This run uses the ASAP7 PDK with modified .lib files. The gates' delay, capacitance and power values were changed, so the results differ from those of the original ASAP7. The other PDK files (.lef, .gds, wire RC) are unchanged.

`src/rtl/led_matrix_scanner.sv`:
```
// Scans a double-buffered 8x8 RGB frame row by row into a 595-style chain.
// Optional PWM dimming during HOLD: define SCAN_BRIGHTNESS_EN.
module led_matrix_scanner #(
    parameter int CLK_DIV     = 2,
    parameter int HOLD_CYCLES = 16
) (
    input  logic             clk,
    input  logic             rst,
    input  logic [7:0][23:0] frame_in,
    input  logic             frame_valid,
`ifdef SCAN_BRIGHTNESS_EN
    input  logic [3:0]       brightness,
`endif
    output logic             ser_data,
    output logic             ser_clk,
    output logic             ser_latch,
    output logic             ser_oe_n,
    output logic [2:0]       row_idx,
    output logic             frame_done
);

    localparam logic [15:0] DIV_LAST  = 16'(CLK_DIV - 1);
    localparam logic [15:0] HOLD_LAST = 16'(HOLD_CYCLES - 1);

    typedef enum logic [1:0] {
        LOAD,
        SHIFT,
        LATCH,
        HOLD
    } state_t;

    state_t           state;
    state_t           state_n;
    logic [15:0]      div_cnt;
    logic [15:0]      hold_cnt;
    logic             phase;
    logic [4:0]       bit_cnt;
    logic [2:0]       row_ptr;
    logic [31:0]      shreg;
    logic [7:0][23:0] shadow;
    logic [7:0][23:0] active;
    logic             pending;
    logic             lit;
    logic             div_end;
    logic             hold_end;
`ifdef SCAN_BRIGHTNESS_EN
    logic [3:0]       pwm_cnt;
    logic [3:0]       bright_q;
`endif

    function automatic logic [31:0] row_word(
        input logic [23:0] px,
        input logic [2:0]  r
    );
        logic [7:0] red;
        logic [7:0] grn;
        logic [7:0] blu;
        for (int k = 0; k < 8; k++) begin
            red[k] = px[3*k+2];
            grn[k] = px[3*k+1];
            blu[k] = px[3*k];
        end
        return {~(8'd1 << r), red, grn, blu};
    endfunction

    assign div_end  = (div_cnt == DIV_LAST);
    assign hold_end = (hold_cnt == HOLD_LAST);

    always_ff @(posedge clk) begin
        if (!rst) state <= LOAD;
        else      state <= state_n;
    end

    always_comb begin
        state_n    = state;
        ser_data   = 1'b0;
        ser_clk    = 1'b0;
        ser_latch  = 1'b0;
        ser_oe_n   = ~lit;
        frame_done = 1'b0;
        unique case (state)
            LOAD: state_n = SHIFT;
            SHIFT: begin
                ser_data = shreg[31];
                ser_clk  = phase;
                if (phase && div_end && bit_cnt == 5'd0)
                    state_n = LATCH;
            end
            LATCH: begin
                ser_latch = 1'b1;
                ser_oe_n  = 1'b1;
                if (div_end) state_n = HOLD;
            end
            HOLD: begin
`ifdef SCAN_BRIGHTNESS_EN
                ser_oe_n = (pwm_cnt >= bright_q);
`else
                ser_oe_n = 1'b0;
`endif
                frame_done = hold_end && (row_ptr == 3'd7);
                if (hold_end) state_n = LOAD;
            end
            default: state_n = LOAD;
        endcase
    end

    always_ff @(posedge clk) begin
        if (!rst) begin
            div_cnt  <= '0;
            hold_cnt <= '0;
            phase    <= 1'b0;
            bit_cnt  <= '0;
            row_ptr  <= '0;
            row_idx  <= '0;
            shreg    <= '0;
            shadow   <= '0;
            active   <= '0;
            pending  <= 1'b0;
            lit      <= 1'b0;
`ifdef SCAN_BRIGHTNESS_EN
            pwm_cnt  <= '0;
            bright_q <= '0;
`endif
        end else begin
            if (frame_valid) begin
                shadow  <= frame_in;
                pending <= 1'b1;
            end
            // A capture in the swap cycle keeps pending for the next frame
            if (frame_done && pending) begin
                active <= shadow;
                if (!frame_valid) pending <= 1'b0;
            end
            unique case (state)
                LOAD: begin
                    shreg   <= row_word(active[row_ptr], row_ptr);
                    bit_cnt <= 5'd31;
                    div_cnt <= '0;
                    phase   <= 1'b0;
                end
                SHIFT: begin
                    if (div_end) begin
                        div_cnt <= '0;
                        phase   <= ~phase;
                        if (phase) begin
                            shreg   <= shreg << 1;
                            bit_cnt <= bit_cnt - 5'd1;
                            if (bit_cnt == 5'd0) row_idx <= row_ptr;
                        end
                    end else begin
                        div_cnt <= div_cnt + 16'd1;
                    end
                end
                LATCH: begin
                    if (div_end) begin
                        div_cnt  <= '0;
                        hold_cnt <= '0;
                        lit      <= 1'b1;
`ifdef SCAN_BRIGHTNESS_EN
                        pwm_cnt  <= '0;
                        bright_q <= brightness;
`endif
                    end else begin
                        div_cnt <= div_cnt + 16'd1;
                    end
                end
                HOLD: begin
`ifdef SCAN_BRIGHTNESS_EN
                    pwm_cnt <= pwm_cnt + 4'd1;
`endif
                    if (hold_end) row_ptr  <= row_ptr + 3'd1;
                    else          hold_cnt <= hold_cnt + 16'd1;
                end
                default: ;
            endcase
        end
    end

endmodule
```
`config.mk`:
```
export PLATFORM = asap7
export DESIGN_NAME = led_matrix_scanner
export DESIGN_NICKNAME = d
export VERILOG_FILES = /design/src/rtl/led_matrix_scanner.sv
export SDC_FILE = /design/constraint.sdc
export NUM_CORES = 1
export LEC_CHECK = 0
export BC_NLDM_LIB_FILES = /design/modified/asap7sc7p5t_AO_RVT_FF_nldm_211120.lib /design/modified/asap7sc7p5t_INVBUF_RVT_FF_nldm_220122.lib /design/modified/asap7sc7p5t_OA_RVT_FF_nldm_211120.lib /design/modified/asap7sc7p5t_SIMPLE_RVT_FF_nldm_211120.lib /design/modified/asap7sc7p5t_SEQ_RVT_FF_nldm_220123.lib
export BUFFER_PORTS_ARGS = -buffer_cell BUFx2_ASAP7_75t_R
export CAP_MARGIN = 20
export CORE_MARGIN = 1.5
export CORE_UTILIZATION = 45
export CORNER = BC
export DETAILED_ROUTE_END_ITERATION = 16
export GPL_ROUTABILITY_DRIVEN = 1
export PLACE_DENSITY_LB_ADDON = 0.1
export SYNTH_ARGS = -nofsm -noshare
export SYNTH_HDL_FRONTEND = slang
export SYNTH_SLANG_ARGS = --single-unit
```
`constraint.sdc`:
```
# times in ps, capacitances in fF
create_clock -name clk -period 270 [get_ports clk]
set_input_delay 0 -clock clk [delete_from_list [all_inputs] [get_ports clk]]
set_output_delay 0 -clock clk [all_outputs]
set_load 0.5 [all_outputs]
```
`asap7_excerpts/config.mk`:
```
# Excerpt of asap7/config.mk
# The design's config.mk overrides what is set with ?=.
export DONT_USE_CELLS          = *x1p*_ASAP7* *xp*_ASAP7*
export DONT_USE_CELLS          += SDF* ICG*
export IO_PLACER_H             ?= M4
export IO_PLACER_V             ?= M5
export PLACE_DENSITY ?= 0.60
export MIN_ROUTING_LAYER       ?= M2
export MIN_CLK_ROUTING_LAYER   ?= M4
export MAX_ROUTING_LAYER       ?= M7
```
`asap7_excerpts/tech.lef`:
```
# Excerpt of asap7/lef/asap7_tech_1x_201209.lef
LAYER M2
  TYPE ROUTING ;
  DIRECTION HORIZONTAL ;
  WIDTH 0.018 ;
  PITCH 0.045 0.036 ;
END M2
LAYER M3
  TYPE ROUTING ;
  DIRECTION VERTICAL ;
  PITCH 0.036 ;
  WIDTH 0.018 ;
END M3
LAYER M4
  TYPE ROUTING ;
  DIRECTION HORIZONTAL ;
  PITCH 0.048 ;
  WIDTH 0.024 ;
END M4
LAYER M5
  TYPE ROUTING ;
  DIRECTION VERTICAL ;
  PITCH 0.048 ;
  WIDTH 0.024 ;
END M5
LAYER M6
  TYPE ROUTING ;
  DIRECTION HORIZONTAL ;
  PITCH 0.064 ;
  WIDTH 0.032 ;
END M6
LAYER M7
  TYPE ROUTING ;
  DIRECTION VERTICAL ;
  PITCH 0.064 ;
  WIDTH 0.032 ;
  TYPE ROUTING ;
  DIRECTION VERTICAL ;
END M7
# Excerpt of asap7/lef/asap7sc7p5t_28_R_1x_220121a.lef
SITE asap7sc7p5t
  CLASS CORE ;
  SIZE 0.054 BY 0.270 ;
END asap7sc7p5t
```
`asap7_excerpts/setRC.tcl`:
```
# Excerpt of asap7/setRC.tcl
# kohm/um and fF/um, for estimates until the routed wires are extracted.
set_layer_rc -layer M2 -resistance 4.62311E-02 -capacitance 1.84542E-01
set_layer_rc -layer M3 -resistance 3.63251E-02 -capacitance 1.53955E-01
set_layer_rc -layer M4 -resistance 2.03083E-02 -capacitance 1.89434E-01
set_layer_rc -layer M5 -resistance 1.93005E-02 -capacitance 1.71593E-01
set_layer_rc -layer M6 -resistance 1.18619E-02 -capacitance 1.76146E-01
set_layer_rc -layer M7 -resistance 1.25311E-02 -capacitance 1.47030E-01
set_wire_rc -signal -resistance 3.23151E-02 -capacitance 1.73323E-01
set_wire_rc -clock -resistance 5.13971E-02 -capacitance 1.44549E-01
```
`asap7_excerpts/modified/cells.lib`:
```
/* modified .lib (not the original values) */
/* An excerpt, not the whole library; the values are the modified ones that the flow read. It holds,
   for a selection of cell families, the type with the most instances after synthesis (run 1). Some
   cells of the worst setup path after layout (run 1) are included. Some of that path's arcs have
   their delay table, with only the index points near the path's slews and loads. Of an arc's
   conditions, only those that set its delay on the path are kept. Further tables are examples, with
   their first few index points only. All files have the units and conditions of the first. Other
   cells, attributes and tables are omitted. */
/* /design/modified/asap7sc7p5t_AO_RVT_FF_nldm_211120.lib (modified) */
library (asap7sc7p5t_AO_RVT_FF_nldm_211120) {
  delay_model : table_lookup;
  capacitive_load_unit (1,ff);
  leakage_power_unit : "1pW";
  time_unit : "1ps";
  voltage_unit : "1V";
  nom_voltage : 0.77;
  lu_table_template (delay_template_7x7_x1) {
    variable_1 : input_net_transition;
    variable_2 : total_output_net_capacitance;
  }
  cell (AO21x1_ASAP7_75t_R) {
    area : 0.08748;
    leakage_power () {
      value : 113.181;
    }
    pin (Y) {
      direction : output;
      function : "(A1 * A2) + (B)";
      timing () {
        related_pin : "A1";
        timing_sense : positive_unate;
        timing_type : combinational;
        cell_rise (delay_template_7x7_x1) {
          index_1 ("5, 10");
          index_2 ("0.72, 1.44, 2.88");
          values ( \
            "11.5672, 13.7011, 17.5232", \
            "12.3908, 14.5282, 18.3452" \
          );
        }
      }
    }
    pin (A1) {
      direction : input;
      capacitance : 0.601408;
    }
    pin (A2) {
      direction : input;
      capacitance : 0.615148;
    }
    pin (B) {
      direction : input;
      capacitance : 0.615429;
    }
  }
}
/* /design/modified/asap7sc7p5t_INVBUF_RVT_FF_nldm_220122.lib (modified) */
library (asap7sc7p5t_INVBUF_RVT_FF_nldm_211120) {
  lu_table_template (delay_template_7x7_x1) {
    variable_1 : input_net_transition;
    variable_2 : total_output_net_capacitance;
  }
  cell (BUFx2_ASAP7_75t_R) {
    area : 0.0729;
    leakage_power () {
      value : 116.551;
    }
    pin (Y) {
      direction : output;
      function : "A";
    }
    pin (A) {
      direction : input;
      capacitance : 0.432782;
    }
  }
  cell (BUFx3_ASAP7_75t_R) {
    area : 0.08748;
    pin (Y) {
      direction : output;
      function : "A";
      timing () {
        related_pin : "A";
        timing_sense : positive_unate;
        timing_type : combinational;
        cell_fall (delay_template_7x7_x1) {
          index_1 ("40, 80");
          index_2 ("11.52, 23.04, 46.08");
          values ( \
            "29.0796, 37.6577, 54.4794", \
            "35.5482, 44.1923, 61.0526" \
          );
        }
      }
    }
    pin (A) {
      direction : input;
      capacitance : 0.520135;
    }
  }
  cell (INVx1_ASAP7_75t_R) {
    area : 0.04374;
    leakage_power () {
      value : 44.6842;
    }
    pin (Y) {
      direction : output;
      function : "!A";
      timing () {
        related_pin : "A";
        timing_sense : negative_unate;
        timing_type : combinational;
        cell_rise (delay_template_7x7_x1) {
          index_1 ("5, 10, 20");
          index_2 ("0.72, 1.44, 2.88");
          values ( \
            "4.01549, 5.54232, 8.53211", \
            "5.15819, 6.84248, 9.8188", \
            "6.77535, 9.01259, 12.538" \
          );
        }
      }
    }
    pin (A) {
      direction : input;
      capacitance : 0.670042;
    }
  }
}
/* /design/modified/asap7sc7p5t_OA_RVT_FF_nldm_211120.lib (modified) */
library (asap7sc7p5t_OA_RVT_FF_nldm_211120) {
  lu_table_template (delay_template_7x7_x1) {
    variable_1 : input_net_transition;
    variable_2 : total_output_net_capacitance;
  }
  power_lut_template (power_template_7x7_x1) {
    variable_1 : input_transition_time;
    variable_2 : total_output_net_capacitance;
  }
  cell (OA211x2_ASAP7_75t_R) {
    area : 0.11664;
    leakage_power () {
      value : 143.93;
    }
    pin (Y) {
      direction : output;
      function : "(A1 * B * C) + (A2 * B * C)";
      timing () {
        related_pin : "B";
        timing_sense : positive_unate;
        timing_type : combinational;
        when : "(A1 * !A2 * C)";
        cell_rise (delay_template_7x7_x1) {
          index_1 ("5, 10, 20");
          index_2 ("1.44, 2.88");
          values ( \
            "19.5856, 22.4018", \
            "20.5846, 23.4", \
            "22.677, 25.4928" \
          );
        }
      }
      internal_power () {
        related_pin : "C";
        when : "(!A1 * A2 * B)";
        rise_power (power_template_7x7_x1) {
          index_1 ("5, 10, 20");
          index_2 ("1.44, 2.88");
          values ( \
            "0.16931, 0.173736", \
            "0.16774, 0.172016", \
            "0.165791, 0.169403" \
          );
        }
      }
    }
    pin (A1) {
      direction : input;
      capacitance : 0.514108;
    }
    pin (A2) {
      direction : input;
      capacitance : 0.541898;
    }
    pin (B) {
      direction : input;
      capacitance : 0.415166;
    }
    pin (C) {
      direction : input;
      capacitance : 0.424898;
    }
  }
}
/* /design/modified/asap7sc7p5t_SIMPLE_RVT_FF_nldm_211120.lib (modified) */
library (asap7sc7p5t_SIMPLE_RVT_FF_nldm_250407) {
  lu_table_template (delay_template_7x7) {
    variable_1 : input_net_transition;
    variable_2 : total_output_net_capacitance;
  }
  power_lut_template (power_template_7x7) {
    variable_1 : input_transition_time;
    variable_2 : total_output_net_capacitance;
  }
  cell (AND2x2_ASAP7_75t_R) {
    area : 0.08748;
    cell_leakage_power : 118.806;
    leakage_power () {
      value : 118.806;
    }
    pin (Y) {
      direction : output;
      function : "(A * B)";
      timing () {
        related_pin : "A";
        timing_sense : positive_unate;
        timing_type : combinational;
        cell_rise (delay_template_7x7) {
          index_1 ("5, 10");
          index_2 ("1.44, 2.88");
          values ( \
            "9.52887, 11.1605", \
            "10.1649, 11.795" \
          );
        }
      }
    }
    pin (A) {
      direction : input;
      capacitance : 0.503319;
    }
    pin (B) {
      direction : input;
      capacitance : 0.51354;
    }
  }
  cell (NAND2x1_ASAP7_75t_R) {
    area : 0.08748;
    cell_leakage_power : 97.8506;
    leakage_power () {
      value : 97.8506;
    }
    pin (Y) {
      direction : output;
      function : "(!A) + (!B)";
      timing () {
        related_pin : "B";
        timing_sense : negative_unate;
        timing_type : combinational;
        cell_rise (delay_template_7x7) {
          index_1 ("20, 40");
          index_2 ("0.72, 1.44");
          values ( \
            "6.42957, 8.2176", \
            "8.53101, 10.8736" \
          );
        }
      }
      internal_power () {
        related_pin : "B";
        rise_power (power_template_7x7) {
          index_1 ("5, 10");
          index_2 ("0.72, 1.44, 2.88");
          values ( \
            "0.222733, 0.243519, 0.262538", \
            "0.203146, 0.22118, 0.242156" \
          );
        }
      }
    }
    pin (A) {
      direction : input;
      capacitance : 0.744496;
    }
    pin (B) {
      direction : input;
      capacitance : 0.745579;
    }
  }
  cell (NOR2x1_ASAP7_75t_R) {
    area : 0.08748;
    cell_leakage_power : 48.6253;
    leakage_power () {
      value : 48.6253;
    }
    pin (Y) {
      direction : output;
      function : "(!A * !B)";
      timing () {
        related_pin : "A";
        timing_sense : negative_unate;
        timing_type : combinational;
        cell_rise (delay_template_7x7) {
          index_1 ("5, 10");
          index_2 ("0.72, 1.44, 2.88");
          values ( \
            "5.62883, 7.19599, 10.2612", \
            "6.63989, 8.25707, 11.3376" \
          );
        }
      }
    }
    pin (A) {
      direction : input;
      capacitance : 0.969602;
    }
    pin (B) {
      direction : input;
      capacitance : 0.982729;
    }
  }
  cell (OR3x1_ASAP7_75t_R) {
    area : 0.08748;
    cell_leakage_power : 57.5173;
    leakage_power () {
      value : 57.5173;
    }
    pin (Y) {
      direction : output;
      function : "(A) + (B) + (C)";
    }
    pin (A) {
      direction : input;
      capacitance : 0.45105;
    }
    pin (B) {
      direction : input;
      capacitance : 0.423099;
    }
    pin (C) {
      direction : input;
      capacitance : 0.445925;
    }
  }
  cell (OR4x1_ASAP7_75t_R) {
    area : 0.10206;
    pin (Y) {
      direction : output;
      function : "(A) + (B) + (C) + (D)";
      timing () {
        related_pin : "A";
        timing_sense : positive_unate;
        timing_type : combinational;
        cell_fall (delay_template_7x7) {
          index_1 ("20, 40");
          index_2 ("2.88, 5.76");
          values ( \
            "33.3426, 41.3476", \
            "38.4561, 46.5514" \
          );
        }
      }
    }
    pin (A) {
      direction : input;
      capacitance : 0.453282;
    }
    pin (B) {
      direction : input;
      capacitance : 0.423415;
    }
    pin (C) {
      direction : input;
      capacitance : 0.42251;
    }
    pin (D) {
      direction : input;
      capacitance : 0.435006;
    }
  }
  cell (XNOR2x2_ASAP7_75t_R) {
    area : 0.16038;
    cell_leakage_power : 132.754;
    leakage_power () {
      value : 132.754;
    }
    pin (Y) {
      direction : output;
      function : "(A * B) + (!A * !B)";
      timing () {
        related_pin : "A";
        timing_sense : non_unate;
        timing_type : combinational;
        cell_rise (delay_template_7x7) {
          index_1 ("5, 10, 20");
          index_2 ("1.44, 2.88");
          values ( \
            "16.1735, 17.9421", \
            "17.0747, 18.8475", \
            "18.6521, 20.4226" \
          );
        }
      }
    }
    pin (A) {
      direction : input;
      capacitance : 0.930726;
    }
    pin (B) {
      direction : input;
      capacitance : 0.872332;
    }
  }
}
/* /design/modified/asap7sc7p5t_SEQ_RVT_FF_nldm_220123.lib (modified) */
library (asap7sc7p5t_SEQ_RVT_FF_nldm_220123) {
  lu_table_template (delay_template_7x7) {
    variable_1 : input_net_transition;
    variable_2 : total_output_net_capacitance;
  }
  power_lut_template (passive_power_template_7x1) {
    variable_1 : input_transition_time;
  }
  cell (DFFHQNx1_ASAP7_75t_R) {
    area : 0.2916;
    leakage_power () {
      value : 179.331;
    }
    pin (QN) {
      direction : output;
      function : "IQN";
      timing () {
        related_pin : "CLK";
        timing_sense : non_unate;
        timing_type : rising_edge;
        cell_fall (delay_template_7x7) {
          index_1 ("10, 20");
          index_2 ("2.88, 5.76");
          values ( \
            "27.1499, 32.731", \
            "28.8571, 34.4401" \
          );
        }
      }
    }
    pin (CLK) {
      direction : input;
      capacitance : 0.428048;
      internal_power () {
        when : "(!D * !QN)";
        fall_power (passive_power_template_7x1) {
          index_1 ("5, 10");
          values ( \
            "0.627747, 0.62268" \
          );
        }
      }
    }
    pin (D) {
      direction : input;
      capacitance : 0.509507;
    }
    ff (IQN,IQNN) {
      clocked_on : "CLK";
      next_state : "!D";
    }
  }
}
```
Results with the modified .lib:
# --- Word-level counts from Yosys, hierarchy flattened ---
# Index checks and enable logic that the tools add are counted.
classes:
  n_addsub: 4
  n_lt_le_gt_ge: 1
  n_eq_ne: 12
  shifts: 1
  muxes: 27
  n_bitwise: 3
  n_reduce_logical: 17
ops:
  columns: ["cell", "count"]
  rows:
  - ["24-bit binary-select mux with 3-bit select", 1]
  - ["32-bit 2-to-1 mux", 2]
  - ["16-bit one-hot mux with 2 select lines", 2]
  - ["32-bit one-hot mux with 2 select lines", 1]
  - ["16-bit 2-to-1 mux", 3]
  - ["16-bit by 1-bit adder with 16-bit output, second input constant", 2]
  - ["24-bit 2-to-1 mux", 1]
  - ["16-bit by 1-bit == test with 1-bit output, second input constant", 1]
  - ["16-bit by 4-bit == test with 1-bit output, second input constant", 1]
  - ["2-bit != test, second input constant", 6]
  - ["5-bit 2-to-1 mux", 2]
  - ["5-bit one-hot mux with 2 select lines", 1]
  - ["3-bit AND reduction", 3]
  - ["1-bit 2-to-1 mux", 8]
  - ["8-bit NOT", 1]
  - ["2-bit one-hot mux with 4 select lines", 1]
  - ["1-bit by 3-bit << shifter with 8-bit output, first input constant", 1]
  - ["2-bit 2-to-1 mux", 3]
  - ["2-bit AND reduction", 3]
  - ["2-bit nonzero test", 3]
  - ["5-bit zero test", 1]
  - ["5-bit by 1-bit subtractor with 5-bit output, second input constant", 1]
  - ["2-bit == test, second input constant", 2]
  - ["1-bit logical AND", 4]
  - ["9 further kinds", 11]
totals:
  reg_bits: 464
  inputBits: 195
  word_cells: 91

# --- Longest topological paths before layout ---
# Gate-level depths: netlist (run 1).
logic_depth:
  ltp_word: 5
  depth_mapped: 11
  ltp_nobuf: 6

# --- Worst setup path before layout (run 1) ---
# OpenSTA, ideal clock, no wires.
synth_timing:
  path_type: "register to register"
  start: "register hold_cnt[0]"
  end: "register active[25] (netlist name)"
  setup_time_ps: 9.5
  arrival_ps: 207.5
  t_required_ps: 260.5
  setup_slack_ps: 53.0
  path_stages_with_launch: 11
  path_buffers: 5
  path_cell_list: "DFFHQNx1 -> OR4x1 -> BUFx6f -> OR5x1 -> BUFx6f -> OR4x1 -> BUFx6f -> BUFx12f -> BUFx6f -> NAND2x1 -> OA211x2"
synth_between:
  elab_chain_len: 4
synth_rtl:
  columns: ["element", "line", "rtl"]
  rows:
  - ["start, declared", "35", "logic [15:0] hold_cnt;"]
  - ["start signal, assigned", "172", "else hold_cnt <= hold_cnt + 16'd1;"]
  - ["16-bit by 4-bit == test with 1-bit output", "67", "assign hold_end = (hold_cnt == HOLD_LAST);"]
  - ["1-bit logical AND", "100", "frame_done = hold_end && (row_ptr == 3'd7);"]
  - ["1-bit 2-to-1 mux", "81", "unique case (state)"]
  - ["1-bit logical AND", "130", "if (frame_done && pending) begin"]
  - ["end signal, assigned", "131", "active <= shadow;"]
  - ["end, declared", "41", "logic [7:0][23:0] active;"]
# Every way passes these cells.
# A chain may end at the register's enable or synchronous reset.

# --- Worst setup path after layout (run 1) ---
layout_timing:
  start: "register hold_cnt[0]"
  end: "register active[115] (netlist name)"
# The elaborated chain is that of the path after synthesis.

# --- Use of the excerpt's cells after synthesis (run 1) ---
synth_cells_by_type:
  columns: ["lib_cell", "count", "area_um2"]
  rows:
  - ["DFFHQNx1", 464, 135.302]
  - ["OA211x2", 454, 52.955]
  - ["INVx1", 434, 18.983]
  - ["NAND2x1", 416, 36.392]
  - ["BUFx2", 155, 11.300]
  - ["AO21x1", 78, 6.823]
  - ["AND2x2", 57, 4.986]
  - ["OR3x1", 37, 3.237]
  - ["NOR2x1", 28, 2.449]
  - ["OR4x1", 20, 2.041]
  - ["XNOR2x2", 5, 0.802]
  - ["types not in the excerpt (20)", 235, 29.568]
  - ["all cells", 2383, 304.839]

# --- Cell delays on the worst setup path of the routed design (run 1) ---
# With extracted wires. A load is pins plus wire; the timer also models wire resistance, so a delay can differ from the table's value at that load.
layout_launch:
  path_type: "register to register"
  launch_clk_at_ps: 64.8
layout_arcs:
  columns: ["lib_cell", "pins", "edge_in_out", "wire_delay_in_ps", "input_transition_ps", "fanout", "load_cap_fF", "arc_delay_ps"]
  rows:
  - ["DFFHQNx1", "CLK to QN", "rise to fall", 0.0, 11.0, 6, 4.17, 29.7]
  - ["OR4x1", "A to Y", "fall to fall", 0.1, 20.3, 8, 5.74, 41.1]
  - ["OR5x1", "D to Y", "fall to fall", 0.4, 36.0, 2, 1.27, 38.6]
  - ["OR4x2", "C to Y", "fall to fall", 0.2, 14.8, 2, 2.11, 34.7]
  - ["BUFx6f", "A to Y", "fall to fall", 0.1, 14.6, 20, 17.46, 15.4]
  - ["BUFx3", "A to Y", "fall to fall", 12.5, 42.4, 25, 18.99, 32.6]
  - ["NAND2x1", "B to Y", "fall to rise", 4.9, 39.1, 1, 0.56, 7.9]
  - ["OA211x2", "B to Y", "rise to rise", 0.1, 8.5, 1, 0.54, 18.5]
layout_path_end:
  arrival_ps: 301.7
  t_required_ps: 325.3
  setup_slack_ps: 23.6

Results with the modified .lib:
==> results of run 1 <==
[power by group]
part	switching, W	internal [W]	leakage, nW	total [W]
logic	0.000314	0.000286	210	0.000601
clock network	0.000827	0.000662	15.3	0.00149
registers	0.0000402	0.00233	89.8	0.00237
[worst max-delay path, delay by kind of cell (launching register included)]
family	cells	cell delay, ps
buf+inv	2	48
compound gates	1	19
simple gates	4	122
flops	1	30
[registers in the layout, summed over array words and instances (netlist names)]
name,flops
row_idx,3
pending,1
shreg,32
hold_cnt,16
div_cnt,16
phase,1
state,2
bit_cnt,5
active,192
row_ptr,3
lit,1
shadow,192
[final cells by class]
| class | instances | share of cell area, % |
|---|---|---|
| Timing Repair Buffer | 1068 | 20.66 |
| Sequential cell | 464 | 35.13 |
| Tap cell | 238 | 1.802 |
| Clock inverter | 13 | 0.2461 |
| Multi-Input combinational cell | 1287 | 34.41 |
| Inverter | 434 | 4.929 |
| Clock buffer | 38 | 2.813 |
[logic make-up (layout without fill, tap and decap cells)]
group	count (synthesis)	in the layout	synth area share, %
buffers and inverters	632	1553	12.14
flip-flops	464	464	44.38
AO/OA/AOI/OAI	667	667	25.23
AND/OR/NAND/NOR	612	612	17.82
XOR/XNOR	8	8	0.4209
[path summary, 6_finish.rpt]
| kind | startpoint | to | slack [ps] | cells past startpoint |
|---|---|---|---|---|
| max | hold_cnt[0] | active[115] | 24 | 7 |
| min | frame_in[127] | shadow[127] | 3 | 7 |
| max reg2reg | hold_cnt[0] | active[115] | 24 | 7 |
| min reg2reg | div_cnt[12] | div_cnt[12] | 28 | 2 |
[timing repair]
action / in CTS / in global routing
endpoints found under the setup margin: 0 / 0
hold endpoints to repair: 242 / 83
hold buffers: 547 / 266
[stage by stage]
step / total power, W / instance area, µm²
floorplan: 0.002768 / 304.8
global placement: 0.002862 / 314.1
detailed placement: 0.002864 / 314.1
CTS: 0.004413 / 365.7
global route: 0.004580 / 385.1
finish: 0.004460 / 385.1
[synth_stat cells, drive strengths merged (4+ instances only)]
cell,instances,share of area (%)
OA211,454,17
AND3,29,0.83
OR2,7,0.20
OAI22,8,0.38
BUF,198,5.9
OA22,37,1.8
INV,434,6.2
OAI21,27,1.0
OA21,35,1.2
AO21,78,2.2
AOI21,16,0.61
OR5,8,0.31
AND2,57,1.6
AO221,4,0.19
NOR2,28,0.80
DFFHQN,464,44
NAND2,416,12
OR4,20,0.67
OR3,37,1.1
AND4,6,0.20
AOI211,4,0.23
XNOR2,5,0.26
[routing by layer]
layer	wire length, µm	share of wire, %	global-route usage (%)
M6	0	0	0
M7	0	0	0
M2	3201	42	25.16
M5	251	3.3	1.905
M3	3589	48	19.65
M4	491	6.5	1.763
==> metrics.md, run 1 <==
| Metric | Value |
|---|---|
| Routed WL | 7533 µm |
| Commonest non-fill, non-tap cell in the layout | BUFx2 |
| GRT overflow | 0 |
| Placed insts | 2678 |
| DR DRC count | 0 |
| Post-DP HPWL | 4836 µm |
| Pleak | approximately 320 nW |
| Crit Path Class | register to register |
| Min-Delay Path Class | primary input to register |
| Num CTS Buffers | 29 |
| Antenna diodes | 0 |
| Final cycle utilization of the critical path | 91.26% |
| Fin util | 57.80% |
| Critical Path RT | 325 ps |
| Skew-Pair Late Insertion Delay | 68 ps |
| CP Capture Type | register |
| Ys async rst share | 0% |
| Yosys warns | 1 |
| Std cell rows | 95 |
| Starting Density | 45.76% |
| First-pass GRT wire length | 10910 µm |
| Rel. slew slack | a little under half |
| Vias per cell | 6.819 |
| Post-CTS sizing | 0 |
| MaxCap Viol Count | 0 |
| Core Footprint | 666.2 µm² |
| Status | finished, final reports clean |
| Die Y | 29.03 µm |
| Clk sinks | 464 |
| Final Hold Vio Count | 0 |
| Largest net degree at the start of global routing | 89 |
| H-tree depth | 1 |
| Slew Viols, Final | 0 |
| Die Wd | 29.03 µm |
| Proportion of layout cells with a drive suffix above 1 | ~52% |
| Fin cells | 3542 |
| Final ANT Viol Nets | 0 |
| I/O pin total | 203 |
| Seq cells post-synth | 464 |
| Sequential-to-total area share from yosys stat | 44.38% |
| Nets | 3479 |
| Worst VDD drop | 5.073 mV |
| Port-buffer cells | between 200 and 250 |
| Setup crit start kind | register |
| Least-Margin Pin Slew | 167.3 ps |
| Syn Area/Cell | between 0.1 and 0.15 µm² |
| Mapped Area | 304.8 µm² |
| Layout Skew | 9.829 ps |
| Multi-input gate area | between 100 and 150 µm² |
| All-Layer GR Usage | 9.951% |
| Storage element area | 135.3 µm² |
| Fin crit period | ~250 ps |
| F_max | 4059 MHz |
| Setup Viol. Count Final | 0 |
| Wirelength per Cell | 2.127 µm |
| Setup TNS | 0 ps |
| Clk root buf | BUFx8 |
| Area Overhead vs Synth | 26.33% |
| DIE AREA | between 800 and 900 µm² |
| Total number of vias | 24150 |
| Critical Path Max Stage Delay | 41 ps |
| Syn Nets | 2578 |
| DRT iter0 DRCs | 914 |
| Hold Worst Slack | 2.678 ps |
| RD Place Congestion | 0.5774 |
| Most used flip-flop cell after synthesis | DFFHQNx1 |
| CP max FO | 25 |
| Critical-path cell list | OR4x1 > OR5x1 > OR4x2 > BUFx6f > BUFx3 > NAND2x1 > OA211x2 |
| Clk slew on worst S/H paths | 11 ps |
| Synth cell types | 31 |
| Most frequent cells in the layout | BUFx2 (1014), DFFHQNx1 (464), OA211x2 (454) |
| Post-CTS setup buffer count | 0 |
| CTS tree | built |
| PwrDens | 11580 nW/µm² |
| Cells after Synth | 2383 |
| Vias in the first global route | 20600 |
| Unrepaired setup endpoints after global routing | false |
| Slack of the critical path | 23.61 ps |
| Clock Tree Buf Depth | 3 |
| Worst EP arrival | 302 ps |
| Fill count | 3298 |
| Drt first pass iters | 4 |
| Max stage delay cell, worst path | OR4x1 |
| Pre-CTS WS | 33.90 ps |
Power figures use the tool's default switching activity.
==> run 2: changes to the inputs <==
Clock period 270 ps to 260 ps, I/O delays scaled along.
Results with the modified .lib:
==> run 2 against run 1 <==
Effect of this change:
- final area hardly changed
- via count down 1.0%
- non-clock buffer count is 4 lower
- global-route usage down 0.13 points
- clock skew down 2.3 ps
- final cell count decreased by 0.14%
- clock power grew 4%
- sequential share of layout area is essentially flat
- die area stayed put
- combinational power rose by 3%
- first-iteration DRC count is 7.3% lower
- critical endpoint is now active[129]
==> metrics.md, run 2 (same netlist as run 1, synthesis figures left out) <==
| Metric | Value |
|---|---|
| Clk slew on worst S/H paths | 14 ps |
| Post-route M2 wirelength | 3088 µm |
| Final cycle utilization of the critical path | 85.12% |
| Worst hold path endpoint | shadow[188] |
| Pleak | 316.4 nW |
| Largest net degree at the start of global routing | 88 |
| Nets | 3474 |
| All-Layer GR Usage | 9.819% |
| MaxCap Viol Count | 0 |
| Placed insts | 2682 |
| Port-buffer cells | just over 200 |
| Routed length on M4 | 526 µm |
| Reg2reg start | hold_cnt[0] |
| Worst EP arrival | approximately 280 ps |
| Rel. slew slack | a little under two fifths |
| I/O pin total | between 200 and 250 |
| Clk sinks | 464 |
| Post-DP HPWL | 4816 µm |
| Critical Path RT | 319 ps |
| Pre-CTS WS | 42.21 ps |
| Post-CTS setup buffer count | 0 |
| Fill count | 3248 |
| RD Place Congestion | 0.5896 |
| CP delay by family, top | simple AND/OR/NAND/NOR gates |
| Std cell rows | 95 |
| Die Wd | 29.03 µm |
| Total number of vias | 23910 |
| Fin crit period | between 200 and 250 ps |
| Worst hold stages | 4 |
| H-tree depth | 1 |
| Critical-path cell list | OR4x1 > OR5x1 > OR4x2 > BUFx6f > BUFx3 > OA211x2 |
| Final Hold Vio Count | 0 |
| Fin cells | 3537 |
| Skew-Pair Late Insertion Delay | 66 ps |
| Layout Skew | ~7.5 ps |
| Starting Density | 45.76% |
| Top Registers | active: 192 flops, shadow: 192 flops, shreg: 32 flops |
| R2r endpoint | active[129] |
| F_max | 4518 MHz |
| Setup TNS | 0 ps |
| Most frequent cells in the layout | BUFx2 (1006), DFFHQNx1 (464), OA211x2 (454) |
| R2R depth | 6 |
| Status | finished, final reports clean |
| Unrepaired setup endpoints after global routing | false |
| Critical Path Max Stage Delay | 36 ps |
| Least-Margin Pin Slew | between 150 and 200 ps |
| Commonest non-fill, non-tap cell in the layout | BUFx2 |
| Clock Tree Buf Depth | 3 |
| PwrDens | 12010 nW/µm² |
| Clk root buf | BUFx8 |
| Antenna diodes | 0 |
| Vias per cell | 6.760 |
| Max stage delay cell, worst path | OR5x1 |
| Core Footprint | 666.2 µm² |
| Reg2Reg Setup Slack | 39 ps |
| Bufs and invs on worst path | 2 |
| DIE AREA | 842.6 µm² |
| Final ANT Viol Nets | 0 |
| DR DRC count | 0 |
| Slew Viols, Final | 0 |
| Wirelength per Cell | between 2 and 2.5 µm |
| Hold Startpoint | frame_valid |
| DRT iter0 DRCs | 847 |
| Setup Viol. Count Final | 0 |
| CTS tree | built |
| Crit Path Class | register to register |
| Proportion of layout cells with a drive suffix above 1 | 52.02% |
| Min-Delay Path Class | primary input to register |
| Fin util | about 58% |
| Slack of the critical path | 38.68 ps |
| CP Capture Type | register |
| WL M3 | 3549 µm |
| Area Overhead vs Synth | 26.33% |
| Num CTS Buffers | 28 |
| CP max FO | 25 |
| First-pass GRT wire length | 10770 µm |
| Vias in the first global route | 20560 |
| Worst VDD drop | 6.337 mV |
| Routed WL | 7401 µm |
| GRT overflow | 0 |
| Drt first pass iters | 4 |
| Setup crit start kind | register |
| Die Y | 29.03 µm |
| Hold Worst Slack | between 4 and 5 ps |
[run 2: metal layers]
layer | up-vias | global-route usage (%) | part of all wire [%]
M1 | 9664 | - | -
M6 | 0 | 0 | 0
M7 | - | 0 | 0
M5 | 0 | 1.796 | 3.2
M2 | 12960 | 24.80 | 42
M3 | 1116 | 19.50 | 48
M4 | 168 | 1.713 | 7.1
[run 2: worst register-to-register path: cells and delay by family (launching register included)]
kind | cells | stage delay (ps)
flops | 1 | 30
simple gates | 3 | 100
compound gates | 1 | 38
buf+inv | 2 | 48
[run 2: how the worst max path moves through the flow]
| stage | startpoint | to | slack [ps] | cells past startpoint |
|---|---|---|---|---|
| floorplan | hold_cnt[0] | active[25] | 43 | 10 |
| global placement | hold_cnt[0] | active[66] | 44 | 6 |
| detailed placement | hold_cnt[0] | active[87] | 42 | 7 |
| CTS | state[1] | ser_data | 42 | 5 |
| global route | hold_cnt[0] | active[81] | 32 | 7 |
| finish | hold_cnt[0] | active[129] | 39 | 6 |
[run 2: cell type report]
class,count,area [µm²],area share (%)
inverter,434,18.98,4.929
sequential,464,135.3,35.13
multi-input combinational,1287,132.5,34.41
tap,238,6.940,1.802
clock inverter,10,0.7290,0.1893
clock buffer,40,11.07,2.873
timing repair buffer,1064,79.56,20.66
[run 2: where the power goes]
part	switching, W	internal (W)
Clock	0.000853	0.000692
Sequential	0.0000411	0.00242
Combinational	0.000324	0.000296
[run 2: metrics by stage]
step                      power (W)  area [µm²]
after CTS                  0.004583       366.3
after global routing       0.004753       385.1
after floorplan            0.002874       304.8
final                      0.004626       385.1
after global placement     0.002972       314.6
after detailed placement   0.002975       314.6
[run 2: timing repair]
| item | in CTS | in global routing |
|---|---|---|
| hold endpoints to repair | 252 | 106 |
| hold buffers | 547 | 258 |
| endpoints found under the setup margin | 0 | 0 |
| gates resized for setup | 0 | 0 |
==> run 3: changes to the inputs <==
Settings changed: PLACE_DENSITY_LB_ADDON 0.1 to not set, RECOVER_POWER set to 25.
Results with the modified .lib:
==> run 3 against run 2 <==
Effect of this change:
- worst hold slack worse by 1.6 ps
- final cell count barely moved
- final area shrank 0.12%
- count of clock-buffer cells in the layout is 7 lower
==> metrics.md, run 3 (same netlist as run 1, synthesis figures left out) <==
| Metric | Value |
|---|---|
| Status | finished, final reports clean |
| Area Overhead vs Synth | 26.18% |
| Final ANT Viol Nets | 0 |
| Rel. slew slack | approximately 32% |
| CP max FO | 50 |
| Total number of vias | 24070 |
| Clock Tree Buf Depth | 3 |
| Die Wd | about 29 µm |
| Core Footprint | around 670 µm² |
| Setup crit start kind | register |
| Min-Delay Path Class | primary input to register |
| DIE AREA | between 800 and 900 µm² |
| Nets | 3469 |
| Largest net degree at the start of global routing | 93 |
| MaxCap Viol Count | 0 |
| Critical Path RT | 321 ps |
| Die Y | 29.03 µm |
| Worst EP arrival | about 300 ps |
| Num CTS Buffers | 29 |
| DRT iter0 DRCs | ~800 |
| Final cycle utilization of the critical path | 91.48% |
| CTS tree | built |
| Antenna diodes | 0 |
| Skew-Pair Late Insertion Delay | 66 ps |
| Crit Path Class | register to register |
| Commonest non-fill, non-tap cell in the layout | BUFx2 |
| Final Hold Vio Count | 0 |
| Clk slew on worst S/H paths | 13 ps |
| Vias per cell | 6.810 |
| Worst VDD drop | 5.554 mV |
| PwrDens | 12180 nW/µm² |
| Setup TNS | 0 ps |
| Unrepaired setup endpoints after global routing | false |
| Drt first pass iters | 4 |
| RD Place Congestion | 0.5809 |
| Starting Density | 45.76% |
| Vias in the first global route | 20980 |
| Layout Skew | 7.036 ps |
| Clk root buf | BUFx8 |
| Wirelength per Cell | 2.142 µm |
| Most frequent cells in the layout | BUFx2 (1017), DFFHQNx1 (464), OA211x2 (454) |
| Fin util | between 50% and 60% |
| Top Registers | active: 192 flops, shadow: 192 flops, shreg: 32 flops |
| All-Layer GR Usage | 9.966% |
| F_max | 4204 MHz |
| Slack of the critical path | 22.14 ps |
| DR DRC count | 0 |
| H-tree depth | 1 |
| I/O pin total | ~200 |
| Least-Margin Pin Slew | ~220 ps |
| Std cell rows | 95 |
| Fin crit period | 237.9 ps |
| Routed WL | 7569 µm |
| Post-DP HPWL | 4865 µm |
| Slew Viols, Final | 0 |
| GRT overflow | 0 |
| CP Capture Type | register |
| Fill count | 3290 |
| Setup Viol. Count Final | 0 |
| Pleak | 315.5 nW |
| First-pass GRT wire length | 10930 µm |
| Proportion of layout cells with a drive suffix above 1 | a little over 50% |
| Port-buffer cells | 202 |
| Clk sinks | ~460 |
| Pre-CTS WS | 43.97 ps |
[run 3: cell types whose count changed in the layout (fill, tap and decap cells not counted), sizes merged]
| cell | delta |
|---|---|
| CKINVDC | +1 |
| INV | +9 |
| BUF | -13 |
[run 3: power by group]
part / switching [W] / internal (W) / leakage, nW / total, W
Combinational: 0.000329 / 0.000298 / 210 / 0.000628
Sequential: 0.0000419 / 0.00242 / 89.8 / 0.00246
Clock: 0.000913 / 0.000684 / 15.7 / 0.00160
Total: 0.00128 / 0.00340 / 316 / 0.00469
[run 3: layer usage]
metal  global-route usage [%]  up-vias  routed length [µm]
M1                          -     9656                   -
M2                      24.45    13110                3062
M3                      20.24     1121                3728
M4                      1.763      177                 543
M5                      1.996        0                 235
M6                          0        0                   0
M7                          0        -                   0
[run 3: what timing repair did]
item | in CTS | in global routing
endpoints found under the hold margin | 243 | 114
setup buffers | 0 | 0
resized for setup | 0 | 0
hold buffers | 549 | 257
[run 3: through the flow]
step	total power [W]	std cells	area [µm²]	hold WS (ps)
2_1_floorplan	0.002874	2383	304.8	20.33
3_3_place_gp	0.002972	2675	314.1	27.43
3_5_place_dp	0.002976	2675	314.1	27.67
4_1_cts	0.004635	3277	366.3	-37.98
5_1_grt	0.004805	3534	384.6	1.229
6_report	0.004685	3534	384.6	3.046
[run 3: worst paths after layout]
| path | start | end | slack (ps) | depth (start not counted) |
|---|---|---|---|---|
| hold / removal | frame_in[25] | shadow[25] | 3 | 7 |
| setup / recovery | hold_cnt[0] | active[44] | 22 | 6 |
| setup reg to reg | hold_cnt[0] | active[44] | 22 | 6 |
| hold reg to reg | div_cnt[9] | div_cnt[9] | 28 | 2 |
[run 3: cell type report]
class | count | area [µm²] | share of cell area, %
clock buffer | 33 | 10.25 | 2.665
clock inverter | 20 | 1.954 | 0.5079
inverter | 434 | 18.98 | 4.935
multi-input combinational | 1287 | 132.5 | 34.46
sequential | 464 | 135.3 | 35.18
tap | 238 | 6.940 | 1.804
timing repair buffer | 1058 | 78.67 | 20.45
[run 3: critical path: stages, from the launching register on]
cell,delay [ps]
DFFHQNx1,30
OR4x1,27
OR5x1,37
OR4x2,34
BUFx3,17
BUFx6f,20
OA211x2,39
